**src/rtl/shift_sequencer.sv**
```systemverilog
// Multi-cycle 32-bit SRL/SLL/SRA/pass-through shifter, STEP bit positions per cycle.
// Optional macro SHIFT_ZERO_BYPASS_EN: zero-amount and pass-through requests skip SHIFT.
module shift_sequencer #(
  parameter int STEP = 1
) (
  input  logic        clk,
  input  logic        rst,
  input  logic        req_valid,
  output logic        req_ready,
  input  logic [31:0] req_a,
  input  logic [1:0]  req_alufn,
  input  logic [4:0]  req_shamt,
  output logic        rsp_valid,
  input  logic        rsp_ready,
  output logic [31:0] rsp_result,
  output logic        busy
);

  generate
    if (!(STEP == 1 || STEP == 2 || STEP == 4 || STEP == 8 || STEP == 16)) begin : g_bad_step
      $error("shift_sequencer: STEP must be 1, 2, 4, 8 or 16");
    end
  endgenerate

  typedef enum logic [1:0] {
    S_IDLE,
    S_SHIFT,
    S_DONE
  } state_t;

  localparam logic [4:0] STEP5 = 5'(STEP);

  state_t      r_state;
  state_t      w_next;
  logic [31:0] r_acc;
  logic [31:0] w_acc_next;
  logic [31:0] w_shifted;
  logic [4:0]  r_rem;
  logic [4:0]  w_rem_next;
  logic [4:0]  w_k;
  logic [1:0]  r_op;
  logic [1:0]  w_op_next;

  assign w_k = (r_rem < STEP5) ? r_rem : STEP5;

  // Only 0..STEP constant shifts are ever needed, so this is a small mux, not a barrel shifter.
  always_comb begin
    w_shifted = r_acc;
    for (int j = 1; j <= STEP; j++) begin
      if (w_k == 5'(j)) begin
        unique case (r_op)
          2'b00:   w_shifted = r_acc >> j;
          2'b01:   w_shifted = r_acc << j;
          2'b10:   w_shifted = $signed(r_acc) >>> j;
          default: w_shifted = r_acc;
        endcase
      end
    end
  end

  always_comb begin
    w_next     = r_state;
    w_acc_next = r_acc;
    w_rem_next = r_rem;
    w_op_next  = r_op;
    unique case (r_state)
      S_IDLE: begin
        if (req_valid) begin
          w_acc_next = req_a;
          w_op_next  = req_alufn;
          w_rem_next = (req_alufn == 2'b11) ? 5'd0 : req_shamt;
          w_next     = S_SHIFT;
`ifdef SHIFT_ZERO_BYPASS_EN
          if (req_shamt == 5'd0 || req_alufn == 2'b11) begin
            w_next = S_DONE;
          end
`endif
        end
      end
      S_SHIFT: begin
        w_acc_next = w_shifted;
        w_rem_next = r_rem - w_k;
        if (r_rem == w_k) begin
          w_next = S_DONE;
        end
      end
      S_DONE: begin
        if (rsp_ready) begin
          w_next = S_IDLE;
        end
      end
      default: w_next = S_IDLE;
    endcase
  end

  always_ff @(posedge clk or posedge rst) begin
    if (rst) begin
      r_state <= S_IDLE;
      r_acc   <= '0;
      r_rem   <= '0;
      r_op    <= 2'b00;
    end else begin
      r_state <= w_next;
      r_acc   <= w_acc_next;
      r_rem   <= w_rem_next;
      r_op    <= w_op_next;
    end
  end

  assign req_ready  = (r_state == S_IDLE) && !rst;
  assign rsp_valid  = (r_state == S_DONE);
  assign busy       = (r_state != S_IDLE);
  assign rsp_result = rsp_valid ? r_acc : 32'h0;

endmodule

```
**config.mk**
```make
export PLATFORM = ihp-sg13g2
export DESIGN_NAME = shift_sequencer
export DESIGN_NICKNAME = d
export VERILOG_FILES = /design/src/rtl/shift_sequencer.sv
export SDC_FILE = /design/constraint.sdc
export NUM_CORES = 1
export LEC_CHECK = 0
export BUFFER_PORTS_ARGS = -buffer_cell sg13g2_buf_4
export CAP_MARGIN = 10
export CORE_MARGIN = 20
export CORE_UTILIZATION = 58
export CTS_CLUSTER_SIZE = 4
export DETAILED_ROUTE_END_ITERATION = 8
export PLACE_DENSITY = 0.91
export SYNTH_ARGS = -nofsm -noshare
export SYNTH_HDL_FRONTEND = slang
export SYNTH_SLANG_ARGS = --single-unit
```
**constraint.sdc**
```tcl
create_clock -name clk -period 1.6 [get_ports clk]
set_input_delay 0.16 -clock clk [delete_from_list [all_inputs] [get_ports clk]]
set_output_delay 0.16 -clock clk [all_outputs]
set_load 0.1 [all_outputs]
```
; After elaboration in Yosys (flattened, before gate mapping)
; Index checks and enable logic that the tools add are counted.
[word_totals]
register_bits = 41
in_bits = 43
elab_cells = 45
out_inout_bits = 35
[op_classes]
n_lt_le_gt_ge = 1
add_sub_neg = 1
muxes = 13
n_eq_ne = 14
reduce_logical = 11
[op_table]
columns = cell, count
row1 = 2-to-1 mux 32 bit, 3
row2 = case mux 32 bit (3 select lines), 1
row3 = case mux 32 bit (2 select lines), 1
row4 = 2-to-1 mux 5 bit, 3
row5 = case mux 5 bit (2 select lines), 1
row6 = "inequality test 2 bit, second input constant", 4
row7 = "equality test 2 bit, second input constant", 3
row8 = 2-to-1 mux 2 bit, 3
row9 = case mux 2 bit (3 select lines), 1
row10 = "equality test 5 x 1 -> 1 bit, second input constant", 1
row11 = equality test 5 bit, 1
row12 = "less-than comparator 5 x 1 -> 1 bit, second input constant", 1
row13 = AND reduction 5 bit, 1
row14 = subtractor 5 bit, 1
row15 = "equality test 2 x 1 -> 1 bit, second input constant", 2
row16 = zero test 2 bit, 2
row17 = "inequality test 4 x 1 -> 1 bit, second input constant", 1
row18 = AND reduction 2 bit, 2
row19 = AND reduction 4 bit, 1
row20 = nonzero test 2 bit, 2
row21 = "inequality test 3 x 1 -> 1 bit, second input constant", 1
row22 = AND reduction 3 bit, 1
row23 = "inequality test 2 x 1 -> 1 bit, second input constant", 1
row24 = logical AND 1 bit, 1
row25 = zero test 1 bit, 1

; Longest topological paths before layout
; Gate-level depths: netlist of the first run.
[logic_depth]
ltp_word = 5
ltp_mapped = 7
ltp_nobuf = 4

; Least setup slack after synthesis of the first run
; Ideal clock, no wire load.
[synth_timing]
path_kind = flip-flop to output port
start = register r_state[0]
end = output req_ready
required_time_ns = 1.440
path_stages_with_launch = 5
path_slack_ns = -0.227
path_buffers = 1
t_arrival_ns = 1.667
cell_sequence = dfrbpq_1 > buf_8 > inv_1 > nand2_1 > nor2_1
[synth_between]
elab_chain_cells = 2
[synth_lines]
columns = element, line_no
row1 = "start, declared", 33  ; state_t r_state;
row2 = "start signal, assigned", 103  ; r_state <= w_next;
row3 = zero test 2 bit, 110  ; assign req_ready = (r_state == S_IDLE) && !rst;
row4 = logical AND 1 bit, 110
row5 = "end, declared", 9  ; output logic req_ready,
; No other way between the ends.

; Worst setup path in the final report of the first run
[layout_timing]
start = register r_state[1]
end = output rsp_result[0]
[layout_between]
elab_chain_cells = 2
[layout_lines]
columns = element, line_no
row1 = equality test 2 bit, 111  ; assign rsp_valid = (r_state == S_DONE);
row2 = 2-to-1 mux 32 bit, 113  ; assign rsp_result = rsp_valid ? r_acc : 32'h0;
row3 = "end, declared", 15  ; output logic [31:0] rsp_result,
; No other way between the ends.

==> results.toml, run 1 <==
[run_status]
status = "finished, final reports clean"

[cells_and_area]
num-fill-cells = 319
syn_to_final_growth_pct = 26.9
drive_above_1_share_pct = 27.4
fin_nets = 385
antennaDiodeCount = 0

[drt]
wl_metal3_mm = 4.31
wl_metal2_mm = 5.38
routed_wl_mm = 9.95
dr_wl_metal4_um = 254
post_drt_wl_per_cell_um = 28.7
avgViaCountPerCell = 5.96
ant_nets = 0
first_pass_iters = 4
drt_iter0_markers = 134
remaining_drc_errors = 0
route.vias.total = 2069

[sta]
drv_fanout = 0
min_period_over_period_pct = 91.6
fmax_mhz = 682
finalClockSkew_ns = 0.00488
rsz0062_at_grt = "false"
setup-violations-final = 0
layout_setup_ws_ns = 0.134
max_slew_margin_pct = 90.7
post-route-min-period_ns = 1.47
hold_viol_final = 0
worst_pin_slew_ns = 0.232
slew_viol_final = 0
tns_ns = 0

[synth]
yosysWarnings = 1
ys_seq_area_share_pct = 42.1
synth_fp_nets = 286
yosysMostFrequentCell = "mux2_1"
syn-instance-count = 243
synth_area_per_cell_um2 = 19.6
synthDistinctLibCells = 26
ys_ff_latch = 41
syn-cell-area_um2 = 4770
ys.flop_type = "dfrbpq_1"
yosys.area.top_type = "dfrbpq_1"
synth_top_area_share_pct = 42.1
ys_top_cells_by_area = "dfrbpq_1 (42%), mux2_1 (36%), and2_1 (6.8%)"
synthTopCellsByCount = "mux2_1 (94), dfrbpq_1 (41), and2_1 (36), o21ai_1 (12), buf_2 (6)"

[global_routing]
grt_max_degree = 9
grt_pass1_vias = 2192
grt_pass1_wl_mm = 15.6
antenna_found_initial = 0
gr-usage-all-layers_pct = 8.24
overflow = 0

[job]
maxCapViolations = 0

[clocking]
numCtsBuffers = 9
cts_tree = "built"
cts.clk_slew.worst_paths_ns = 0.05
root_buffer = "buf_4"
h-tree-depth = 3
clk_path_buf_depth = 2
cts_sinks = 41
cts_setup_buffers = 0
clk-insertion-delay-late_ns = 0.23

[floorplan]
taps = 0
die-area_um2 = 17100
ios = 78
die_width_um = 131
die_h_um = 131
initial_core_util_pct = 60.8
fp.coreArea_um2 = 7850
rows = 23

[critical_path]
path_max_fanout = 8
worstPathBufferInverterCount = 4
required_ns = 1.44
critPathKind = "reg -> out"
endpoint_kind = "output port"
slowest_delay_ns = 0.24
cp.arrival_ns = 1.31
cp_top_family = "buffers and inverters"
cp_slowest_cell = "dfrbpq_1"
start_kind = "register"
startpoint = "r_state[1]"
r2r_start = "r_state[1]"
crit_chain = "inv_2 -> nor2_2 -> buf_2 -> buf_1 -> and2_1 -> buf_4"

[place]
hpwl_mm = 8.08
place_congestion = 0.569
dp_slack_ns = 0.222
portBuffers = 77

[power]
ir_worst_vdd_uv = 8950
powerDensity_nw_per_um2 = 1060
power.leakage_nw = 167

[min_path]
hp-class = "in -> reg"
min_from = "req_alufn[0]"
## worst reg2reg max path: stages (launching register included)
cell,delay (ns)
dfrbpq_1,0.24
nand2b_1,0.16
nor2_2,0.07
a221oi_1,0.19
buf_1,0.23
buf_2,0.21
mux2_1,0.19
## sequential cells by signal (all words and copies together) (netlist names)
register and flops:
r_rem 5, r_acc 32, r_state 2, r_op 2
## power by group
| part | total [mW] | internal (mW) | switching [mW] |
|---|---|---|---|
| clock network | 0.464 | 0.220 | 0.244 |
| registers | 2.56 | 2.20 | 0.360 |
| logic | 3.37 | 1.89 | 1.48 |
## what timing repair did
action / in CTS / in global routing
endpoints found under the setup margin: 1 / 0
hold endpoints to repair: 0 / 0
hold buffers: 0 / 0
gates resized for setup: 1 / 0
## per-stage QoR
stage               power, mW  instances  utilization (%)  instance area (µm²)  hold slack (ns)
finish                   6.39        347             77.2                 6050            0.126
detailed placement       5.93        331             75.0                 5880            0.325
global route             6.71        347             77.2                 6050            0.105
floorplan                5.44        243                -                 4780            0.285
CTS                      6.41        347             77.2                 6050            0.118
global placement         5.81        331             75.0                 5880            0.323
## area by class of cell
| class | instances | area (µm²) | area share, % |
|---|---|---|---|
| inverter | 6 | 34.5 | 0.569 |
| clock buffer | 9 | 131 | 2.16 |
| multi-input combinational | 179 | 2510 | 41.5 |
| clock inverter | 7 | 38.1 | 0.629 |
| timing repair buffer | 105 | 1330 | 21.9 |
| sequential | 41 | 2010 | 33.2 |
## layer usage
metal	vias up	global-route usage, %	share of wire (%)
Metal4	2	0	2.6
Metal5	-	0	0.010
Metal3	44	12.0	43
Metal2	934	22.3	54
Metal1	1089	-	-
## worst paths after layout
| path | endpoint | slack [ns] | cells after the start |
|---|---|---|---|
| worst min-delay path | r_op[0] | 0.13 | 2 |
| worst max register to register | r_acc[0] | 0.20 | 6 |
| max in group asynchronous | r_acc[2] | 0.92 | 4 |
| worst max-delay path | rsp_result[0] | 0.13 | 6 |
| min in group asynchronous | r_op[0] | 0.26 | 2 |
| worst min register to register | r_acc[31] | 0.34 | 1 |
## cell usage in the layout (no fill, tap or decap), drive strengths merged, types with 4 or more instances in the layout
master	instances
o21ai	12
and2	36
mux2	94
a22oi	4
nand2	5
dfrbpq	41
inv	13
a21oi	4
nor2	6
buf	114
## logic make-up after synthesis
family          after synthesis  share of synthesized area [%]
compound gates               23                           4.83
flops                        41                           42.1
simple gates                 62                           12.0
buf+inv                      23                           5.36
mux                          94                           35.7
(Power assumes the default switching activity.)
==> run 2, diff against run 1 <==
- REMOVE_ABC_BUFFERS: default -> 1
==> results.toml, run 2 (synthesized netlist as in run 1, its figures left out) <==
[sta]
hold_viol_final = 0
fmax_mhz = 684
setup-violations-final = 0
rsz0062_at_grt = "false"
holdWs_ns = 0.126
post-route-min-period_ns = 1.46
max_slew_margin_pct = 87.4
drv_fanout = 0
min_period_over_period_pct = 91.4
worst_pin_slew_ns = 0.317
slew_viol_final = 0
finalClockSkew_ns = 0.00581

[floorplan]
die-area_um2 = 17100
die_width_um = 131
initial_core_util_pct = 60.8
taps = 0
ios = 78
die_h_um = 131
rows = 23
fp.coreArea_um2 = 7850

[clocking]
clk_path_buf_depth = 2
hold_buffers = 0
cts_setup_buffers = 0
numCtsBuffers = 9
cts_resized = 0
h-tree-depth = 3
clk-insertion-delay-late_ns = 0.23
root_buffer = "buf_4"
cts_tree = "built"
cts_sinks = 41
cts.clk_slew.worst_paths_ns = 0.05

[critical_path]
startpoint = "r_state[0]"
path_common_cell = "buf_1"
critPathKind = "reg -> reg"
crit_chain = "buf_1 -> nand2b_1 -> nor2_2 -> a221oi_1 -> buf_1 -> buf_2 -> mux2_1"
r2r_setup_slack_ns = 0.14
cp_slowest_cell = "buf_1"
slowest_delay_ns = 0.23
cp.arrival_ns = 1.57
worstPathBufferInverterCount = 3
worstSetupPathDepth = 7
timing.rr.end = "r_acc[13]"
start_kind = "register"
r2r_start = "r_state[0]"
worstRegToRegCells = 7
required_ns = 1.71
cp-endpoint = "r_acc[13]"
endpoint_kind = "register"
cp_top_family = "buffers and inverters"
path_max_fanout = 8

[global_routing]
grt_pass1_vias = 2235
use_metal4_pct = 0
metal2_usage_pct = 22.0
gr-usage-all-layers_pct = 8.13
grt_pass1_wl_mm = 15.5
overflow = 0
busiest_layer = "Metal2"
grt_max_degree = 9
antenna_found_initial = 0
use_metal3_pct = 11.8

[min_path]
hp-class = "in -> reg"
min_path_cells = 2

[drt]
remaining_drc_errors = 0
ant_nets = 0
drt_iter0_markers = 129
routed_wl_mm = 9.69
route.vias.total = 2066
post_drt_wl_per_cell_um = 27.8
first_pass_iters = 4
avgViaCountPerCell = 5.92

[cells_and_area]
drive_above_1_share_pct = 26.6
fin_area_um2 = 6060
reg_top3 = "r_acc (32), r_rem (5)"
num-fill-cells = 332
regMostFlops = "r_acc"
regArea_um2 = 2010
layout_commonest_cell = "mux2_1"
largest_reg_flops = 32
most-common-layout-cells = "mux2_1 (94), buf_4 (86), dfrbpq_1 (41)"
fin_nets = 387
antennaDiodeCount = 0
syn_to_final_growth_pct = 27.0
multi_input_area_um2 = 2510
final_cells = 349

[power]
powerDensity_nw_per_um2 = 1050
ir_worst_vdd_uv = 11700
power.leakage_nw = 162

[run_status]
status = "finished, final reports clean"

[job]
maxCapViolations = 0

[place]
placed_area_um2 = 5890
portBuffers = 77
hpwl_mm = 7.81
place_congestion = 0.537
dpl.cell_count = 333
run 2: report_power, final:
| group | total, mW | internal [mW] | switching (mW) |
|---|---|---|---|
| Combinational | 3.35 | 1.90 | 1.46 |
| Clock | 0.462 | 0.220 | 0.242 |
| Sequential | 2.54 | 2.20 | 0.347 |
| Total | 6.36 | 4.31 | 2.05 |
run 2: worst min path at each step:
stage | start | to | slack (ns)
floorplan | rsp_ready | r_state[1] | 0.28
global placement | r_rem[3] | r_rem[3] | 0.32
detailed placement | r_state[1] | r_state[1] | 0.33
CTS | rsp_ready | r_state[1] | 0.11
global route | req_alufn[1] | r_op[1] | 0.10
finish | req_alufn[0] | r_op[0] | 0.13
run 2: metrics by stage:
| step | util, % | total power [mW] | TNS, ns | worst slack (ns) |
|---|---|---|---|---|
| CTS | 77.2 | 6.38 | 0 | 0.114 |
| floorplan | - | 5.40 | -64.53 | -1.52 |
| finish | 77.3 | 6.36 | 0 | 0.138 |
| global placement | 75.1 | 5.79 | 0 | 0.250 |
| detailed placement | 75.1 | 5.90 | 0 | 0.176 |
| global route | 77.3 | 6.69 | 0 | 0.0313 |
run 2: layout make-up:
class                           instances  share of cell area [%]
Timing Repair Buffer                  107                    22.1
Sequential cell                        41                    33.1
Clock buffer                            9                    2.16
Clock inverter                          7                   0.629
Inverter                                6                   0.569
Multi-Input combinational cell        179                    41.4
run 2: layer usage:
metal / vias up / wire, µm
Metal5: - / 0
Metal4: 0 / 94
Metal1: 1104 / -
Metal2: 937 / 5550
Metal3: 25 / 4050
run 2: worst register-to-register path, delay by kind of cell (launching register included):
kind | cells | stage delay [ns]
flip-flops | 1 | 0.21
AO/OA/AOI/OAI | 1 | 0.20
AND/OR/NAND/NOR | 2 | 0.18
buffers and inverters | 3 | 0.56
multiplexers | 1 | 0.19
==> run 3, diff against run 2 <==
- CORE_UTILIZATION: 58 -> 60
- CTS_BUF_LIST: default -> sg13g2_buf_8
- PLACE_DENSITY: 0.91 -> 0.94
==> results.toml, run 3 (synthesized netlist as in run 1, its figures left out) <==
[run_status]
status = "finished, final reports clean"

[drt]
avgViaCountPerCell = 5.74
top_layer = "Metal4"
remaining_drc_errors = 0
route.vias.total = 2005
routed_wl_mm = 9.72
dr_wl_metal4_um = 126
post_drt_wl_per_cell_um = 27.9
wl_metal3_mm = 4.16
ant_nets = 0
drt_iter0_markers = 141
wl_metal2_mm = 5.44
first_pass_iters = 4

[floorplan]
die_width_um = 129
taps = 0
die_h_um = 129
rows = 22
fp.coreArea_um2 = 7380
initial_core_util_pct = 64.6
die-area_um2 = 16700
ios = 78

[critical_path]
endpoint_kind = "output port"
path_max_fanout = 7
crit_chain = "inv_2 -> nor2_1 -> buf_1 -> buf_1 -> and2_1 -> buf_4"
slowest_delay_ns = 0.23
required_ns = 1.44
worstRegToRegCells = 6
r2r_start = "r_state[0]"
startpoint = "r_state[1]"
cp_slowest_cell = "dfrbpq_1"
timing.rr.end = "r_acc[22]"
cp.arrival_ns = 1.26
path_common_cell = "buf_1"
r2r_setup_slack_ns = 0.19
critPathKind = "reg -> out"
start_kind = "register"
cp-endpoint = "rsp_result[11]"

[sta]
finalClockSkew_ns = 0.00326
tns_ns = 0
worst_pin_slew_ns = 0.316
hold_viol_final = 0
rsz0062_at_grt = "false"
max_slew_margin_pct = 87.4
drv_fanout = 0
min_period_over_period_pct = 88.6
slew_viol_final = 0
post-route-min-period_ns = 1.42
fmax_mhz = 706
setup-violations-final = 0

[clocking]
cts_sinks = 41
cts.clk_slew.worst_paths_ns = 0.03
numCtsBuffers = 9
clk-insertion-delay-late_ns = 0.17
hold_buffers = 0
clk_path_buf_depth = 2
root_buffer = "buf_8"
cts_tree = "built"
cts_resized = 0
cts_setup_buffers = 0
h-tree-depth = 3

[global_routing]
overflow = 0
antenna_found_initial = 0
grt_max_degree = 9
grt_pass1_vias = 2098
grt_pass1_wl_mm = 15.0
gr-usage-all-layers_pct = 8.31

[cells_and_area]
fin_area_um2 = 6150
most-common-layout-cells = "mux2_1 (94), buf_4 (77), dfrbpq_1 (41)"
fin_nets = 387
multi_input_area_um2 = 2510
syn_to_final_growth_pct = 28.9
reg_top3 = "r_acc (32), r_rem (5)"
final_core_util_pct = 83.3
largest_reg_flops = 32
drive_above_1_share_pct = 25.8
antennaDiodeCount = 0
regMostFlops = "r_acc"
regArea_um2 = 2010
layout_commonest_cell = "mux2_1"
num-fill-cells = 267

[min_path]
min_from = "req_alufn[1]"
hp-class = "in -> reg"

[power]
powerDensity_nw_per_um2 = 1070
power.leakage_nw = 136
ir_worst_vdd_uv = 6180

[place]
placed_area_um2 = 5900
portBuffers = 77
place_congestion = 0.534
hpwl_mm = 7.96

[job]
maxCapViolations = 0
-- run 3: changes by cell type in the layout (fill, tap and decap cells not counted) --
cell,before,now
buf_2,4,0
buf_1,26,29
buf_4,86,77
buf_8,0,10
-- run 3: layout make-up --
| class | instances | area share, % |
|---|---|---|
| Multi-Input combinational cell | 179 | 40.8 |
| Timing Repair Buffer | 107 | 22.0 |
| Clock buffer | 9 | 3.45 |
| Inverter | 6 | 0.560 |
| Sequential cell | 41 | 32.6 |
| Clock inverter | 7 | 0.619 |
-- run 3: how the worst min path moves through the flow --
stage / endpoint / slack [ns] / depth (start not counted)
6_report: r_op[1] / 0.18 / 2
5_1_grt: r_op[0] / 0.17 / 2
4_1_cts: r_op[1] / 0.17 / 2
3_5_place_dp: r_rem[3] / 0.33 / 2
3_3_place_gp: r_rem[3] / 0.32 / 2
2_1_floorplan: r_state[1] / 0.28 / 2
-- run 3: power by group --
part	internal [mW]	switching [mW]
logic	1.89	1.45
registers	2.20	0.341
clock network	0.426	0.279
-- run 3: metal layers --
layer   up-vias  track usage (%)
Metal1     1105                -
Metal2      872             22.4
Metal3       28             12.1
Metal4        0                0
Metal5        -                0
-- run 3: per-stage QoR --
step	power [mW]	hold slack, ns	instances	setup WS (ns)
detailed placement	5.89	0.331	333	0.188
global placement	5.78	0.324	333	0.240
floorplan	5.40	0.285	226	-1.52
global route	6.91	0.173	349	0.0581
CTS	6.61	0.170	349	0.174
finish	6.59	0.179	349	0.183
-- run 3: worst max-delay path: cells and delay by family, from the launching register on --
| kind | cells | cell delay [ns] |
|---|---|---|
| flip-flops | 1 | 0.23 |
| buffers and inverters | 4 | 0.60 |
| AND/OR/NAND/NOR | 2 | 0.25 |
